===== src/rtl/instruction_fetch_unit_pkg.sv =====
// Shared RISC-V fetch definitions: word geometry, memory fill word and the queue entry type.
package instruction_fetch_unit_pkg;
  localparam int          XLEN        = 32;
  localparam int          INSTR_BYTES = 4;
  localparam logic [31:0] IMEM_FILL   = 32'h0000_000D;
  localparam logic [31:0] NOP_ADDI    = 32'h0000_0013;

  typedef struct packed {
    logic [XLEN-1:0] pc;
    logic [XLEN-1:0] instr;
  } fetch_entry_t;

  function automatic logic [XLEN-1:0] next_pc(input logic [XLEN-1:0] pc);
    return pc + XLEN'(INSTR_BYTES);
  endfunction
endpackage


===== src/rtl/fetch_queue.sv =====
// DEPTH-entry circular buffer of {pc, instr} with wrap-bit pointers and a synchronous flush.
module fetch_queue
  import instruction_fetch_unit_pkg::*;
#(
  parameter int DEPTH = 2
) (
  input  logic         clk,
  input  logic         reset,
  input  logic         flush,
  input  logic         push,
  input  logic         pop,
  input  fetch_entry_t wr_data,
  output fetch_entry_t rd_data,
  output logic         empty,
  output logic         full
);
  localparam int AW = $clog2(DEPTH);

  logic [AW:0]  wr_ptr;
  logic [AW:0]  rd_ptr;
  logic [AW:0]  count;
  fetch_entry_t mem [DEPTH];

  always_ff @(posedge clk or posedge reset) begin
    if (reset) begin
      wr_ptr <= '0;
      rd_ptr <= '0;
    end else if (flush) begin
      wr_ptr <= '0;
      rd_ptr <= '0;
    end else begin
      if (push) wr_ptr <= wr_ptr + 1'b1;
      if (pop)  rd_ptr <= rd_ptr + 1'b1;
    end
  end

  // Storage is cleared on reset so the head reads as zero straight out of reset.
  always_ff @(posedge clk or posedge reset) begin
    if (reset) begin
      for (int i = 0; i < DEPTH; i++) mem[i] <= '0;
    end else if (push && !flush) begin
      mem[wr_ptr[AW-1:0]] <= wr_data;
    end
  end

  assign count   = wr_ptr - rd_ptr;
  assign empty   = (count == '0);
  assign full    = (count == (AW+1)'(DEPTH));
  assign rd_data = mem[rd_ptr[AW-1:0]];
endmodule


===== src/rtl/instruction_fetch_unit.sv =====
// Fetch PC owner: drives instruction memory, queues {pc, instr} for decode, handles redirects and faults.
module instruction_fetch_unit
  import instruction_fetch_unit_pkg::*;
#(
  parameter int          DEPTH      = 2,
  parameter logic [31:0] RESET_PC   = 32'h0,
  parameter int          IMEM_WORDS = 128
) (
  input  logic        clk,
  input  logic        reset,
  output logic [31:0] imem_pc,
  input  logic [31:0] imem_instr,
  input  logic        redirect_valid,
  input  logic [31:0] redirect_pc,
  input  logic        id_ready,
  output logic        id_valid,
  output logic [31:0] id_instr,
  output logic [31:0] id_pc,
  output logic        fetch_fault
);
  localparam logic [XLEN:0] IMEM_BYTES = (XLEN+1)'(IMEM_WORDS * INSTR_BYTES);

  logic [31:0]  fetch_pc;
  logic         bad_pc;
  logic         push;
  logic         pop;
  logic         q_empty;
  logic         q_full;
  fetch_entry_t wr_entry;
  fetch_entry_t head;

  // Widened compare so the memory-size bound cannot wrap.
  assign bad_pc = (fetch_pc[1:0] != 2'b00) || ({1'b0, fetch_pc} >= IMEM_BYTES);
  assign pop    = id_valid && id_ready;
  assign push   = !redirect_valid && !fetch_fault && !bad_pc && (!q_full || pop);

  always_ff @(posedge clk or posedge reset) begin
    if (reset) begin
      fetch_pc    <= RESET_PC;
      fetch_fault <= 1'b0;
    end else if (redirect_valid) begin
      fetch_pc    <= redirect_pc;
      fetch_fault <= 1'b0;
    end else begin
      if (push)   fetch_pc    <= next_pc(fetch_pc);
      if (bad_pc) fetch_fault <= 1'b1;
    end
  end

  assign wr_entry = '{pc: fetch_pc, instr: imem_instr};

  fetch_queue #(.DEPTH(DEPTH)) u_queue (
    .clk     (clk),
    .reset   (reset),
    .flush   (redirect_valid),
    .push    (push),
    .pop     (pop),
    .wr_data (wr_entry),
    .rd_data (head),
    .empty   (q_empty),
    .full    (q_full)
  );

  assign imem_pc  = fetch_pc;
  assign id_valid = !q_empty;
  assign id_pc    = head.pc;
  assign id_instr = head.instr;
endmodule


===== config.mk =====
export PLATFORM = ihp-sg13g2
export DESIGN_NAME = instruction_fetch_unit
export DESIGN_NICKNAME = d
export VERILOG_FILES = /design/src/rtl/instruction_fetch_unit_pkg.sv /design/src/rtl/fetch_queue.sv /design/src/rtl/instruction_fetch_unit.sv
export SDC_FILE = /design/constraint.sdc
export NUM_CORES = 1
export LEC_CHECK = 0
export ABC_CLOCK_PERIOD_IN_PS = 4750
export BUFFER_PORTS_ARGS = -buffer_cell sg13g2_buf_1
export CELL_PAD_IN_SITES_DETAIL_PLACEMENT = 0
export CELL_PAD_IN_SITES_GLOBAL_PLACEMENT = 2
export CORE_MARGIN = 20
export CORE_UTILIZATION = 42
export DETAILED_ROUTE_END_ITERATION = 7
export PLACE_DENSITY = 0.91
export SYNTH_ARGS = -nofsm -noshare
export SYNTH_HDL_FRONTEND = slang
export SYNTH_SLANG_ARGS = --single-unit

===== constraint.sdc =====
create_clock -name clk -period 4.75 [get_ports clk]
set_clock_uncertainty 0.2 [all_clocks]
set_input_delay 0 -clock clk [delete_from_list [all_inputs] [get_ports clk]]
set_output_delay 0 -clock clk [all_outputs]
set_load 0.01 [all_outputs]

===== ihp-sg13g2_excerpts/config.mk =====
# From ihp-sg13g2/config.mk (excerpt)
# The design's config.mk overrides what is set with ?=.
export DONT_USE_CELLS += \
sg13g2_lgcp_1 \
sg13g2_sighold \
sg13g2_slgcp_1 \
sg13g2_dfrbp_2
export IO_PLACER_V ?= Metal2
export IO_PLACER_H ?= Metal3
export CORE_MARGIN ?= 17.5
export PLACE_DENSITY ?= 0.65
export MIN_ROUTING_LAYER    ?= Metal2
export MAX_ROUTING_LAYER    ?= Metal5

===== ihp-sg13g2_excerpts/tech.lef =====
# From ihp-sg13g2/lef/sg13g2_tech.lef (excerpt)
LAYER Metal2
  TYPE ROUTING ;
  DIRECTION VERTICAL ;
  PITCH 0.48 ;
  WIDTH 0.20 ;
END Metal2
LAYER Metal3
  TYPE ROUTING ;
  DIRECTION HORIZONTAL ;
  PITCH 0.42 ;
  WIDTH 0.20 ;
END Metal3
LAYER Metal4
  TYPE ROUTING ;
  DIRECTION VERTICAL ;
  PITCH 0.48 ;
  WIDTH 0.20 ;
END Metal4
LAYER Metal5
  TYPE ROUTING ;
  DIRECTION HORIZONTAL ;
  PITCH 0.42 ;
  WIDTH 0.20 ;
END Metal5
# From ihp-sg13g2/lef/sg13g2_stdcell.lef (excerpt)
SITE CoreSite
  CLASS CORE ;
  SIZE 0.48 BY 3.78 ;
END CoreSite

===== ihp-sg13g2_excerpts/setRC.tcl =====
# From ihp-sg13g2/setRC.tcl (excerpt)
# kohm/um and pF/um, for estimates until the routed wires are extracted.
set_layer_rc -layer Metal2 -resistance 2.53519E-03 -capacitance 1.69121E-04
set_layer_rc -layer Metal3 -resistance 1.54329E-03 -capacitance 1.82832E-04
set_layer_rc -layer Metal4 -resistance 6.31424E-04 -capacitance 1.66454E-04
set_layer_rc -layer Metal5 -resistance 6.84051E-04 -capacitance 8.57431E-05
set_wire_rc -signal -resistance 2.07259E-03 -capacitance 1.73072E-04
set_wire_rc -clock -resistance 2.48603E-03 -capacitance 1.44812E-04

===== ihp-sg13g2_excerpts/cells.lib =====
/* An excerpt, not the whole library; the values are those that the flow read. It holds, for a
   selection of cell families, the type with the most total area after synthesis (run 1). It also
   covers part of the worst setup path after synthesis (run 1). Some of that path's arcs have their
   delay table, in full. Of an arc's conditions, only those that set its delay on the path are kept.
   Other cells, attributes and tables are omitted. */
/* ihp-sg13g2/lib/sg13g2_stdcell_typ_1p20V_25C.lib */
library (sg13g2_stdcell_typ_1p20V_25C) {
  delay_model : table_lookup;
  capacitive_load_unit (1,pf);
  leakage_power_unit : "1pW";
  time_unit : "1ns";
  voltage_unit : "1V";
  input_threshold_pct_fall : 50;
  input_threshold_pct_rise : 50;
  nom_temperature : 25;
  nom_voltage : 1.2;
  output_threshold_pct_fall : 50;
  output_threshold_pct_rise : 50;
  slew_lower_threshold_pct_fall : 20;
  slew_lower_threshold_pct_rise : 20;
  slew_upper_threshold_pct_fall : 80;
  slew_upper_threshold_pct_rise : 80;
  operating_conditions (sg13g2_stdcell_typ_1p20V_25C) {
    process : 1;
    temperature : 25;
    voltage : 1.2;
  }
  lu_table_template (TIMING_DELAY_7x7ds1) {
    variable_1 : input_net_transition;
    variable_2 : total_output_net_capacitance;
  }
  cell (sg13g2_and2_1) {
    area : 9.072;
    pin (X) {
      direction : "output";
      function : "(A*B)";
      max_capacitance : 0.3;
      timing () {
        related_pin : "B";
        timing_sense : positive_unate;
        timing_type : combinational;
        cell_rise (TIMING_DELAY_7x7ds1) {
          index_1 ("0.0186, 0.0966, 0.174, 0.3294, 0.6408, 1.263, 2.5074");
          index_2 ("0.001, 0.0234, 0.039, 0.0648, 0.108, 0.18, 0.3");
          values ( \
            "0.0708644, 0.139707, 0.183297, 0.254913, 0.374553, 0.573992, 0.906072", \
            "0.101782, 0.171414, 0.21506, 0.286705, 0.406499, 0.60576, 0.938076", \
            "0.12286, 0.19369, 0.237393, 0.309169, 0.428788, 0.628273, 0.960245", \
            "0.153264, 0.226618, 0.270243, 0.341977, 0.461873, 0.661303, 0.993491", \
            "0.194895, 0.275986, 0.319144, 0.390797, 0.510158, 0.709518, 1.04161", \
            "0.249501, 0.343695, 0.388548, 0.460117, 0.57928, 0.778562, 1.11102", \
            "0.321032, 0.436225, 0.485923, 0.559083, 0.679413, 0.879465, 1.2122" \
          );
        }
      }
    }
    pin (A) {
      direction : "input";
      capacitance : 0.00254256;
    }
    pin (B) {
      direction : "input";
      capacitance : 0.00253612;
    }
  }
  cell (sg13g2_buf_8) {
    area : 23.5872;
    cell_leakage_power : 692.69;
    pin (X) {
      direction : "output";
      function : "A";
      max_capacitance : 2.4;
    }
    pin (A) {
      direction : "input";
      capacitance : 0.00856578;
    }
  }
  cell (sg13g2_dfrbpq_1) {
    area : 48.9888;
    cell_leakage_power : 510.516;
    pin (Q) {
      direction : "output";
      function : "IQ";
      max_capacitance : 0.3;
    }
    pin (CLK) {
      direction : "input";
      capacitance : 0.00276968;
    }
    pin (D) {
      direction : "input";
      capacitance : 0.00141962;
    }
    pin (RESET_B) {
      direction : "input";
      capacitance : 0.00508666;
    }
    ff (IQ,IQN) {
      clear : "RESET_B'";
      clocked_on : "CLK";
      next_state : "D";
    }
  }
  cell (sg13g2_mux2_1) {
    area : 18.144;
    cell_leakage_power : 246.339;
    pin (X) {
      direction : "output";
      function : "(!S*A0)+(S*A1)";
      max_capacitance : 0.3;
      timing () {
        related_pin : "S";
        timing_sense : negative_unate;
        timing_type : combinational;
        when : "(A0 * !A1)";
        cell_fall (TIMING_DELAY_7x7ds1) {
          index_1 ("0.0186, 0.0966, 0.174, 0.3294, 0.6408, 1.263, 2.5074");
          index_2 ("0.001, 0.0234, 0.039, 0.0648, 0.108, 0.18, 0.3");
          values ( \
            "0.138607, 0.204684, 0.240811, 0.299048, 0.395457, 0.555442, 0.821987", \
            "0.171992, 0.237997, 0.274246, 0.332492, 0.428918, 0.58914, 0.855724", \
            "0.193266, 0.259153, 0.295551, 0.353757, 0.450214, 0.610351, 0.876965", \
            "0.223782, 0.289763, 0.326061, 0.384371, 0.480781, 0.640974, 0.90745", \
            "0.268417, 0.334422, 0.370815, 0.429111, 0.525507, 0.685743, 0.952196", \
            "0.330238, 0.396961, 0.433315, 0.491585, 0.588106, 0.748273, 1.01484", \
            "0.412935, 0.481315, 0.517845, 0.576458, 0.672935, 0.833431, 1.0999" \
          );
        }
      }
    }
    pin (A0) {
      direction : "input";
      capacitance : 0.00278055;
    }
    pin (A1) {
      direction : "input";
      capacitance : 0.00288461;
    }
    pin (S) {
      direction : "input";
      capacitance : 0.00505031;
    }
  }
  cell (sg13g2_nand3_1) {
    area : 9.072;
    cell_leakage_power : 87.1848;
    pin (Y) {
      direction : "output";
      function : "!(A*B*C)";
      max_capacitance : 0.3;
    }
    pin (A) {
      direction : "input";
      capacitance : 0.00287977;
    }
    pin (B) {
      direction : "input";
      capacitance : 0.00300949;
    }
    pin (C) {
      direction : "input";
      capacitance : 0.00297917;
    }
  }
  cell (sg13g2_nand4_1) {
    area : 10.8864;
    pin (Y) {
      direction : "output";
      function : "!(A*B*C*D)";
      max_capacitance : 0.3;
      timing () {
        related_pin : "D";
        timing_sense : negative_unate;
        timing_type : combinational;
        cell_fall (TIMING_DELAY_7x7ds1) {
          index_1 ("0.0186, 0.0966, 0.174, 0.3294, 0.6408, 1.263, 2.5074");
          index_2 ("0.001, 0.0234, 0.039, 0.0648, 0.108, 0.18, 0.3");
          values ( \
            "0.0829563, 0.26089, 0.383439, 0.585524, 0.924268, 1.4886, 2.429", \
            "0.108794, 0.289985, 0.412895, 0.615797, 0.954387, 1.51909, 2.45905", \
            "0.1265, 0.313436, 0.436884, 0.639755, 0.978807, 1.54337, 2.48389", \
            "0.15249, 0.354015, 0.480567, 0.684932, 1.02435, 1.58912, 2.53059", \
            "0.187634, 0.422377, 0.557601, 0.77073, 1.11463, 1.68012, 2.62139", \
            "0.228723, 0.531543, 0.685669, 0.918641, 1.28188, 1.86062, 2.80524", \
            "0.284925, 0.693449, 0.885356, 1.15815, 1.56272, 2.18255, 3.1595" \
          );
        }
      }
    }
    pin (A) {
      direction : "input";
      capacitance : 0.00287103;
    }
    pin (B) {
      direction : "input";
      capacitance : 0.00301034;
    }
    pin (C) {
      direction : "input";
      capacitance : 0.00302907;
    }
    pin (D) {
      direction : "input";
      capacitance : 0.00299934;
    }
  }
  cell (sg13g2_nor2b_1) {
    area : 9.072;
    cell_leakage_power : 130.258;
    pin (Y) {
      direction : "output";
      function : "!(A+!B_N)";
      max_capacitance : 0.3;
    }
    pin (A) {
      direction : "input";
      capacitance : 0.00292348;
    }
    pin (B_N) {
      direction : "input";
      capacitance : 0.00226593;
    }
  }
}

# --- After elaboration in Yosys (flattened, before gate mapping) ---
# Index checks and enable logic that the tools add are counted.
op_classes:
  n_eq_ne: 1
  n_reduce_logical: 18
  n_addsub: 4
  n_lt_le_gt_ge: 4
  muxes: 14
  n_bitwise: 2
op_table:
  columns: ["operator", "count"]
  rows:
  - ["64-bit 2-to-1 mux", 4]
  - ["128-bit bitwise mux", 1]
  - ["64-bit demux with 1-bit select", 1]
  - ["32-bit 2-to-1 mux", 2]
  - ["32-bit by 3-bit adder with 32-bit output (second input constant)", 1]
  - ["32-bit by 10-bit >= comparator with 1-bit output (second input constant)", 1]
  - ["2-bit 2-to-1 mux", 4]
  - ["2-bit nonzero test", 4]
  - ["1-bit logical AND", 6]
  - ["1-bit logical NOT", 5]
  - ["2-bit by 1-bit adder with 2-bit output (second input constant)", 2]
  - ["2-bit >= comparator (second input constant)", 2]
  - ["1-bit NOT with 2-bit output", 2]
  - ["2-bit == test (second input constant)", 1]
  - ["2-bit logical NOT", 1]
  - ["1-bit logical OR", 2]
  - ["2-bit by 1-bit less-than comparator with 1-bit output (second input constant)", 1]
  - ["1-bit 2-to-1 mux", 2]
  - ["2-bit subtractor", 1]
totals:
  in_bits: 68
  ff_bits: 165
  output_inout_bits: 98

# --- Longest topological paths before layout ---
# Gate-level depths: netlist (run 1).
logic_depth:
  word_depth: 8
  depth_mapped: 9
  depth_no_buf: 5

# --- Modules after synthesis ---
# A second synthesis (run 1) with hierarchy kept.
unflattened:
  hier_cells: 484
  hier_area_um2: 13566.1
by_module_without_submodules:
  columns: ["mod", "seq_area_each_um2", "area_each_um2", "n_inst", "cells_each"]
  rows:
  - ["fetch_queue", 6466.5, 10839.2, 1, 364]
  - ["instruction_fetch_unit", 1616.6, 2726.9, 1, 120]

# --- Worst setup path after synthesis (run 1) ---
# OpenSTA, ideal clock, no wires.
synth_timing:
  kind: "flip-flop to flip-flop"
  startpoint: "reg fetch_pc[16] (netlist: imem_pc[16])"
  endpoint: "reg u_queue.mem[103] in the netlist's numbering"
  n_path_buf: 3
  path_stages_with_launch: 9
  required_ns: 4.428
  t_arrival_ns: 1.209
  slack_ns: 3.219
  setup_ns: 0.122
  cell_sequence: "dfrbpq_1 > nor4_1 > nand4_1 > nor3_2 > and2_1 > buf_2 > buf_8 > buf_8 > mux2_1"
synth_between:
  elab_chain_cells: 6
synth_lines:
  columns: ["element", "line", "source"]
  rows:
  - ["start: declaration", "instruction_fetch_unit.sv:23", "logic [31:0] fetch_pc;"]
  - ["start signal: assignment", "instruction_fetch_unit.sv:42", "fetch_pc <= redirect_pc;"]
  - ["start signal: assignment", "instruction_fetch_unit.sv:45", "if (push) fetch_pc <= next_pc(fetch_pc);"]
  - ["32-bit by 10-bit >= comparator with 1-bit output", "instruction_fetch_unit.sv:33", "assign bad_pc = (fetch_pc[1:0] != 2'b00) || ({1'b0, fetch_pc} >= IMEM_BYTES);"]
  - ["1-bit logical OR", "instruction_fetch_unit.sv:33", null]
  - ["1-bit logical NOT", "instruction_fetch_unit.sv:35", "assign push = !redirect_valid && !fetch_fault && !bad_pc && (!q_full || pop);"]
  - ["1-bit logical AND (2 in a row)", "instruction_fetch_unit.sv:35", null]
  - ["1-bit logical AND", "fetch_queue.sv:41", "end else if (push && !flush) begin"]
  - ["end signal: indexed assignment", "fetch_queue.sv:42", "mem[wr_ptr[AW-1:0]] <= wr_data;"]
  - ["end: declaration", "fetch_queue.sv:22", "fetch_entry_t mem [DEPTH];"]
# No other way between the ends.
# A chain may end at the register's enable or synchronous reset.

# --- Final worst setup path (run 1) ---
layout_timing:
  startpoint: "reg fetch_pc[16] (netlist: imem_pc[16])"
  endpoint: "reg u_queue.mem[93] in the netlist's numbering"
# Same word-level chain as after synthesis.

# --- The excerpt's cells in the synthesized netlist (run 1) ---
synth_cells_by_type:
  columns: ["cell_type", "count", "area_um2"]
  rows:
  - ["dfrbpq_1", 165, 8083.2]
  - ["mux2_1", 166, 3011.9]
  - ["nor2b_1", 55, 499.0]
  - ["buf_8", 7, 165.1]
  - ["nand3_1", 10, 90.7]
  - ["nand4_1", 4, 43.5]
  - ["and2_1", 2, 18.1]
  - ["types not in the excerpt (21)", 86, 789.2]
  - ["total", 495, 12700.7]

# --- Slew, load and delay along the worst setup path after synthesis (run 1) ---
# OpenSTA, ideal clock, no wires.
synth_launch:
  kind: "flip-flop to flip-flop"
  launch_clk_at_ns: 0.0000
synth_arcs:
  columns: ["cell_type", "arc", "edge_in_out", "input_transition_ns", "fanout", "load_cap_pF", "arc_delay_ns", "t_out_ns"]
  rows:
  - ["dfrbpq_1", "CLK -> Q", "rise -> fall", 0.0000, 3, 0.0158, 0.1814, 0.1814]
  - ["nor4_1", "A -> Y", "fall -> rise", 0.0568, 1, 0.0031, 0.1536, 0.3350]
  - ["nand4_1", "D -> Y", "rise -> fall", 0.1186, 3, 0.0146, 0.2251, 0.5600]
  - ["nor3_2", "A -> Y", "fall -> rise", 0.2001, 3, 0.0072, 0.1422, 0.7023]
  - ["and2_1", "B -> X", "rise -> rise", 0.0944, 1, 0.0027, 0.1061, 0.8083]
  - ["buf_2", "A -> X", "rise -> rise", 0.0268, 2, 0.0126, 0.0778, 0.8861]
  - ["buf_8", "A -> X", "rise -> rise", 0.0377, 10, 0.0569, 0.0871, 0.9732]
  - ["buf_8", "A -> X", "rise -> rise", 0.0421, 10, 0.0510, 0.0869, 1.0601]
  - ["mux2_1", "S -> X", "rise -> fall", 0.0394, 1, 0.0014, 0.1488, 1.2089]
synth_capture:
  t_arrival_ns: 1.2089
  required_ns: 4.4278
  slack_ns: 3.2189

==> results of run 1 <==
-- sequential cells by signal (all words and copies together), names as in the netlist --
signal and flops:
u_queue.wr_ptr 2, fetch_fault 1, u_queue.mem 128, u_queue.rd_ptr 2
imem_pc 32
-- through the flow --
step	hold slack [ps]	instances
after floorplan	-101	495
after global placement	-36.7	692
after detailed placement	-17.3	692
after CTS	0.540	866
after global routing	1.72	868
final	9.96	868
-- synthesized netlist by cell type (all sizes together) --
cell,count
nand2b,6
nor4,7
a22oi,2
xnor2,3
a21oi,1
mux2,166
nand3,10
or2,2
nor2,8
nor2b,55
buf,32
nor3,4
xor2,3
and2,2
a221oi,1
o21ai,3
nand4,4
and4,1
dfrbpq,165
or3,1
inv,5
nand3b,2
nand2,12
-- power breakdown --
part           internal (W)  switching, W
sequential          0.00190     0.0000173
combinational     0.0000919     0.0000623
clock               0.00100      0.000450
-- kinds of logic after synthesis --
| logic type | share of synthesized area, % |
|---|---|
| flops | 63.6 |
| compound gates | 0.571 |
| mux | 23.7 |
| buf+inv | 3.10 |
| simple gates | 8.29 |
| xor+xnor | 0.686 |
-- layout make-up --
| cell class | instances | area (sq um) | share of cell area (%) |
|---|---|---|---|
| Multi-Input combinational cell | 293 | 4220 | 24.1 |
| Timing Repair Buffer | 351 | 3650 | 20.9 |
| Clock inverter | 5 | 27.2 | 0.155 |
| Clock buffer | 49 | 1500 | 8.59 |
| Sequential cell | 165 | 8080 | 46.1 |
| Inverter | 5 | 27.2 | 0.155 |
-- metal layers --
layer | up-vias | GRT usage, % | part of all wire (%)
Metal1 | 2604 | - | -
Metal2 | 2421 | 21.1 | 57
Metal3 | 57 | 11.3 | 41
Metal4 | 0 | 0.313 | 2.2
Metal5 | - | 0 | 0
-- critical path: stages, from the launching register on --
cell and delay, ps:
dfrbpq_1 200, nor4_1 220, nand4_1 270, nor3_2 240, and2_1 190, buf_1 160, buf_1 230, buf_1 240
buf_1 220, mux2_1 200
-- path summary, 6_finish.rpt --
kind,end,from
worst max-delay path,u_queue.mem[93],imem_pc[16]
worst min-delay path,imem_pc[8],redirect_pc[8]
worst max register to register,u_queue.mem[93],imem_pc[16]
worst min register to register,u_queue.mem[59],u_queue.mem[59]
max in group asynchronous,u_queue.mem[9],reset
min in group asynchronous,u_queue.mem[119],reset
==> results_dict.tcl, run 1 <==
set metrics [dict create \
    hold_viol_final 0 \
    drc 0 \
    die-width_um 214 \
    worstSkewPairLatency_ps 370 \
    cts-root-buf "buf_8" \
    critPathLaunchType "flip-flop" \
    syn_to_final_growth_pct 37.9 \
    postLayoutCoreUtil_pct 59.4 \
    setup_slack_ps 2270 \
    dr.pass1.iters 4 \
    violations "fanout limit" \
    layout_common_cells "buf_1 (229), mux2_1 (166), dfrbpq_1 (165)" \
    ir_worst_vdd_uv 2520 \
    antenna_found_initial 0 \
    setup_violations 0 \
    vias 5082 \
    grt-ovfl-total 0 \
    fmax_mhz 404 \
    grt_pass1_wl_um 40800 \
    rows 45 \
    regToRegSetupSlack_ps 2270 \
    fin_crit_ps 2480 \
    hold_path_class "input port to flip-flop" \
    place_ws_ps 2250 \
    worst_ep_required_time_ps 4800 \
    hold_buffers 120 \
    cts_sinks 165 \
    synthesis.instances 495 \
    grt_max_degree 17 \
    dp_hpwl_um 18700 \
    syn_area_sq_um 12700 \
    viasPerCell 5.85 \
    worstMarginPinSlew_ps 474 \
    ys_seq_area_share_pct 63.6 \
    synth_warnings 1 \
    drv_fanout 1 \
    syn_area_per_cell_sq_um 25.7 \
    slew_violations 0 \
    placed_area_sq_um 14000 \
    htreeDepth 5 \
    grt_pass1_vias 5601 \
    hold_path_depth 4 \
    avgRoutedWirePerCell_um 31.0 \
    metal4_wirelength_um 587 \
    relSlewSlack_pct 81.1 \
    start_util_pct 43.1 \
    outcome "finished, violations left" \
    endpoint_kind "flip-flop" \
    r2r_cells 9 \
    totalWireLength_um 26900 \
    final_common_cell "buf_1" \
    cts_setup_buffers 0 \
    die_height_um 214 \
    synth_nets 563 \
    drt_iter0_drc 232 \
    clk_pin_slew_ps 30 \
    min_period_over_period_pct 52.1 \
    synth_cell_types 28 \
    power_w 0.00353 \
    place_congestion 0.549 \
    nFillCells 1396 \
    grt.total_usage_pct 7.89 \
    synth_top_area_share_pct 63.6 \
    core_sq_um 29500 \
    wl_metal3_um 11100 \
    io_buffers 165 \
    ys_seq_elements 165 \
    cap_violations 0 \
    dieArea_sq_um 45800 \
    path_class "flip-flop to flip-flop" \
    taps 0 \
    yosys.area.top_type "dfrbpq_1" \
    ios 166 \
    yosys-top-cells-area "dfrbpq_1 (64%), mux2_1 (24%), nor2b_1 (3.9%)" \
    rsz0062_at_grt "false" \
    leakagePower_nw 903 \
    power_density_nw_per_um2 201 \
    metal2_length_um 15200 \
    antenna_cells 0 \
    crit_fanout 8 \
    cts_tree "done" \
    clockBufferDepth 3 \
    design_area_sq_um 17500 \
    layout-drive-gt1-share_pct 5.88 \
    fin_setup_tns_ps 0 \
    crit_arrival_ps 2530 \
    ant_nets 0 \
    cts_buffers 49 \
    post_cts_resized 0 \
    fin_nets 933 \
]
(Power assumes the default switching activity.)
==> run 2, diff against run 1 <==
ABC_CLOCK_PERIOD_IN_PS = 2550   (was 4750)
CORE_UTILIZATION = 39   (was 42)
PLACE_DENSITY = 0.85   (was 0.91)
clock period = 2.55 ns   (was 4.75 ns; I/O delays follow)
==> run 2 against run 1 <==
  * First-iteration DRC count is 17% lower
  * Largest cell class unchanged
  * Critical path type unchanged
  * Flip-flop and latch count stayed put
  * Sequential share of layout area is 1.3 points lower
  * Global-route usage is 0.39 points lower
  * Non-clock buffer count is 31 higher
  * Worst setup slack worse by 2000 ps
  * The flow still finishes with violations (fanout limit)
==> results_dict.tcl, run 2 (same netlist as run 1, synthesis figures left out) <==
set metrics [dict create \
    largest_register "u_queue.mem" \
    avgRoutedWirePerCell_um 30.6 \
    switching_share_pct 15.2 \
    setup_violations 0 \
    syn_to_final_growth_pct 41.9 \
    grt_max_degree 17 \
    fin_crit_ps 2320 \
    seq_power_share_pct 54.1 \
    clockBufferDepth 3 \
    cap_violations 0 \
    ant_nets 0 \
    vias 5084 \
    leakagePower_nw 1030 \
    dieArea_sq_um 48600 \
    cts_sinks 165 \
    grt_pass1_vias 5664 \
    totalWireLength_um 27500 \
    ir_worst_vdd_uv 7770 \
    switchingPower_w 0.00100 \
    grt-ovfl-total 0 \
    layout-drive-gt1-share_pct 6.67 \
    drc 0 \
    drt_iter0_drc 192 \
    die-width_um 220 \
    cts-root-buf "buf_8" \
    cpMaxStageDelayCell "dlygate4sd3_1" \
    relSlewSlack_pct 82.4 \
    fmax_mhz 431 \
    crit_fanout 8 \
    grt_pass1_wl_um 41400 \
    die_height_um 220 \
    htreeDepth 5 \
    worst_ep_required_time_ps 2600 \
    endpoint_kind "flip-flop" \
    fin_nets 964 \
    final_common_cell "buf_1" \
    max_stage_delay_ps 410 \
    slew_violations 0 \
    layout_common_cells "buf_1 (227), mux2_1 (166), dfrbpq_1 (165)" \
    place_congestion 0.560 \
    cts_tree "done" \
    path_class "flip-flop to flip-flop" \
    io_buffers 165 \
    place_ws_ps 393 \
    min_period_over_period_pct 90.9 \
    worstMarginPinSlew_ps 441 \
    comb_power_share_pct 4.8 \
    dr.pass1.iters 4 \
    violations "fanout limit" \
    clockPowerShare_pct 41.1 \
    cts_buffers 49 \
    rsz0062_at_grt "false" \
    power_density_nw_per_um2 367 \
    crit_arrival_ps 2370 \
    setup_slack_ps 231 \
    grt.total_usage_pct 7.50 \
    rows 47 \
    cp_num_buf_inv 2 \
    worstSkewPairLatency_ps 380 \
    critPathLaunchType "flip-flop" \
    core_sq_um 32000 \
    taps 0 \
    hold_path_class "input port to flip-flop" \
    drv_fanout 1 \
    post_cts_resized 0 \
    placed_area_sq_um 14100 \
    cp_cell_sequence "nor4_1 > nand4_1 > nor3_2 > buf_1 > nand2b_1 > nand4_1 > dlygate4sd3_1" \
    path_common_cell "nand4_1" \
    antenna_found_initial 0 \
    postLayoutCoreUtil_pct 56.4 \
    outcome "finished, violations left" \
    ios 166 \
    hold_viol_final 0 \
    cpLargestDelayFamily "simple AND/OR/NAND/NOR gates" \
    start_util_pct 39.7 \
    clk_pin_slew_ps 30 \
    antenna_cells 0 \
    viasPerCell 5.66 \
    fin_setup_tns_ps 0 \
    design_area_sq_um 18000 \
    largest_reg_flops 128 \
    dp_hpwl_um 18900 \
    cts_setup_buffers 0 \
    internal_power_w 0.00561 \
]
[run 2: cell types whose count changed in the layout (fill, tap and decap cells not counted)]
cell	previous run	this run
inv_2	0	1
dlygate4sd3_1	122	147
buf_8	33	35
buf_2	0	5
buf_4	0	1
inv_1	10	9
buf_1	229	227
[run 2: area by class of cell]
cell class	instances	area [sq um]
Fill cell	1587	14000
Sequential cell	165	8080
Multi-Input combinational cell	293	4220
Timing Repair Buffer	382	4150
Clock buffer	49	1500
Inverter	5	29.0
Clock inverter	5	27.2
[run 2: power by group through the flow]
| stage | combinational (W) | clock (W) | sequential [W] |
|---|---|---|---|
| 3_3_place_gp | 0.000171 | 0 | 0.00360 |
| 6_report | 0.000320 | 0.00272 | 0.00358 |
| 3_5_place_dp | 0.000173 | 0 | 0.00361 |
| 4_1_cts | 0.000306 | 0.00275 | 0.00358 |
| 5_1_grt | 0.000343 | 0.00287 | 0.00358 |
| 2_1_floorplan | 0.0000745 | 0 | 0.00361 |
[run 2: metrics by stage]
step | hold WS [ps] | cells | total power (W)
2_1_floorplan | -101 | 495 | 0.00369
3_3_place_gp | -31.3 | 698 | 0.00377
3_5_place_dp | -30.1 | 698 | 0.00378
4_1_cts | 0.195 | 888 | 0.00663
5_1_grt | 62.8 | 899 | 0.00680
6_report | 41.7 | 899 | 0.00662
[run 2: worst paths after layout]
check | start | to | slack (ps) | cells after the start
max | imem_pc[9] | imem_pc[8] | 230 | 7
min | redirect_pc[6] | imem_pc[6] | 40 | 4
max reg2reg | imem_pc[9] | imem_pc[8] | 230 | 7
min reg2reg | u_queue.mem[46] | u_queue.mem[46] | 70 | 1
max in group asynchronous | reset | u_queue.mem[26] | 1210 | 7
min in group asynchronous | reset | imem_pc[5] | 110 | 3
[run 2: layer usage]
metal	up-vias	global-route usage, %	wire length (um)
Metal4	0	0	191
Metal1	2665	-	-
Metal2	2386	20.1	15900
Metal5	-	0	0
Metal3	33	10.9	11400
[run 2: what timing repair did]
action                     4_1_cts  5_1_grt
hold endpoints to repair       134       21
setup endpoints to repair        0        0
hold buffers                   136       11
[run 2: worst min-delay path: cells and delay by family]
kind	cells	cell delay [ps]
and+or+nand+nor	1	50
buffers and inverters	2	420
AOI/OAI and AO/OA	1	70
==> run 3, diff against run 2 <==
BUFFER_PORTS_ARGS = default   (was -buffer_cell sg13g2_buf_1)
CORE_UTILIZATION = 44   (was 39)
DONT_BUFFER_PORTS = 1   (was default)
==> run 3 against run 2 <==
  * The run still ends with fanout limit unresolved
  * Global-route usage rose by 0.34 points
  * Worst setup slack worse by 55 ps
  * Fmax fell by 2.3%
  * Core utilization up 2.5 points
  * First-iteration DRC count down 21%
  * Final area shrank 8.0%
  * Register-to-register slack better by 310 ps
  * Critical path type is now input port to flip-flop
  * Largest power group unchanged
  * Highest routed layer unchanged
==> results_dict.tcl, run 3 (same netlist as run 1, synthesis figures left out) <==
set metrics [dict create \
    worst_ep_required_time_ps 2600 \
    taps 0 \
    cts_sinks 165 \
    fin_crit_ps 2370 \
    dp_hpwl_um 17100 \
    power_w 0.00656 \
    setup_violations 0 \
    leakagePower_nw 886 \
    metal2_length_um 14400 \
    clockPowerShare_pct 41.3 \
    antenna_found_initial 0 \
    grt_pass1_vias 4997 \
    ant_nets 0 \
    rows 44 \
    grt_pass1_wl_um 39000 \
    rr_startpoint "imem_pc[29]" \
    wl_metal3_um 11200 \
    power_density_nw_per_um2 396 \
    antenna_cells 0 \
    clockBufferDepth 3 \
    viasPerCell 6.29 \
    relSlewSlack_pct 89.8 \
    nFillCells 1272 \
    grt.total_usage_pct 7.84 \
    rsz0062_at_grt "false" \
    switching_share_pct 15.0 \
    core_sq_um 28200 \
    worstMarginPinSlew_ps 255 \
    final_common_cell "mux2_1" \
    largest_register "u_queue.mem" \
    die-width_um 210 \
    fin_setup_tns_ps 0 \
    path_class "input port to flip-flop" \
    largest_reg_flops 128 \
    start_util_pct 45.1 \
    switchingPower_w 0.000984 \
    multi_input_area_sq_um 4230 \
    die_height_um 210 \
    regToRegSetupSlack_ps 540 \
    dr.pass1.iters 4 \
    cts-root-buf "buf_8" \
    r2r_cells 6 \
    min_period_over_period_pct 93.1 \
    grt-ovfl-total 0 \
    comb_power_share_pct 3.9 \
    io_buffers 0 \
    crit_fanout 8 \
    seq_power_share_pct 54.8 \
    slew_violations 0 \
    fin_nets 787 \
    grt_max_degree 48 \
    drc 0 \
    ios 166 \
    ir_worst_vdd_uv 8010 \
    layout_common_cells "mux2_1 (166), dfrbpq_1 (165), dlygate4sd3_1 (134)" \
    totalWireLength_um 25900 \
    hold_viol_final 0 \
    fmax_mhz 421 \
    hold_path_depth 4 \
    critPathLaunchType "input port" \
    regArea_sq_um 8080 \
    drt_iter0_drc 151 \
    internal_power_w 0.00558 \
    worstSkewPairLatency_ps 370 \
    avgRoutedWirePerCell_um 35.9 \
    cts_buffers 49 \
    r2r-end "u_queue.mem[17]" \
    endpoint_kind "flip-flop" \
    vias 4544 \
    outcome "finished, violations left" \
    htreeDepth 5 \
    place_congestion 0.592 \
    crit_arrival_ps 2420 \
    syn_to_final_growth_pct 30.6 \
    hold_path_class "input port to flip-flop" \
    dr.max_layer_used "Metal4" \
    drv_fanout 1 \
    clk_pin_slew_ps 30 \
    cts_setup_buffers 0 \
    hold_start "redirect_pc[9]" \
    metal4_wirelength_um 296 \
    cts_tree "done" \
    layout-drive-gt1-share_pct 8.03 \
    whs_endpoint "imem_pc[9]" \
    dieArea_sq_um 44100 \
    violations "fanout limit" \
    cap_violations 0 \
]
## run 3: timing repair
action,4_1_cts,5_1_grt
endpoints found under the hold margin,133,31
setup endpoints to repair,0,27
hold buffers,118,16
resized for setup,0,2
## run 3: how the worst max path moves through the flow
stage	start	to
after floorplan	reset	fetch_fault
after global placement	imem_pc[16]	u_queue.mem[79]
after detailed placement	imem_pc[16]	u_queue.mem[85]
after CTS	redirect_valid	u_queue.mem[81]
after global routing	redirect_valid	u_queue.mem[80]
final	redirect_valid	u_queue.mem[17]
## run 3: per-layer routing
layer | up-vias | track usage, %
Metal1 | 2311 | -
Metal4 | 0 | 0.0902
Metal5 | - | 0
Metal3 | 42 | 12.2
Metal2 | 2191 | 19.9
## run 3: critical path, cell delays in order
cell and delay, ps:
dlygate4sd3_1 400, buf_1 170, buf_1 190, buf_1 210, nor4_1 190, nand4_1 260
nor4_2 240, buf_2 190, mux2_1 180, dlygate4sd3_1 380
## run 3: cell type report
class / count / share of cell area [%]
multi-input combinational: 293 / 25.5
clock buffer: 49 / 9.07
timing repair buffer: 205 / 16.4
sequential: 165 / 48.7
clock inverter: 5 / 0.164
inverter: 5 / 0.175
## run 3: stage by stage
stage	hold slack [ps]	setup slack, ps	instances	util [%]	instance area [sq um]
detailed placement	-105	431	527	45.5	12800
finish	25.0	176	722	58.9	16600
global placement	-115	480	527	45.5	12800
CTS	-439	53.1	699	57.7	16300
floorplan	-101	713	495	-	12700
global route	18.3	36.6	722	58.9	16600
## run 3: power groups by stage
stage / Combinational, W / Clock (W) / Sequential (W)
2_1_floorplan: 0.0000745 / 0 / 0.00361
3_3_place_gp: 0.0000852 / 0 / 0.00363
3_5_place_dp: 0.0000881 / 0 / 0.00363
4_1_cts: 0.000229 / 0.00273 / 0.00360
5_1_grt: 0.000271 / 0.00285 / 0.00360
6_report: 0.000255 / 0.00271 / 0.00360
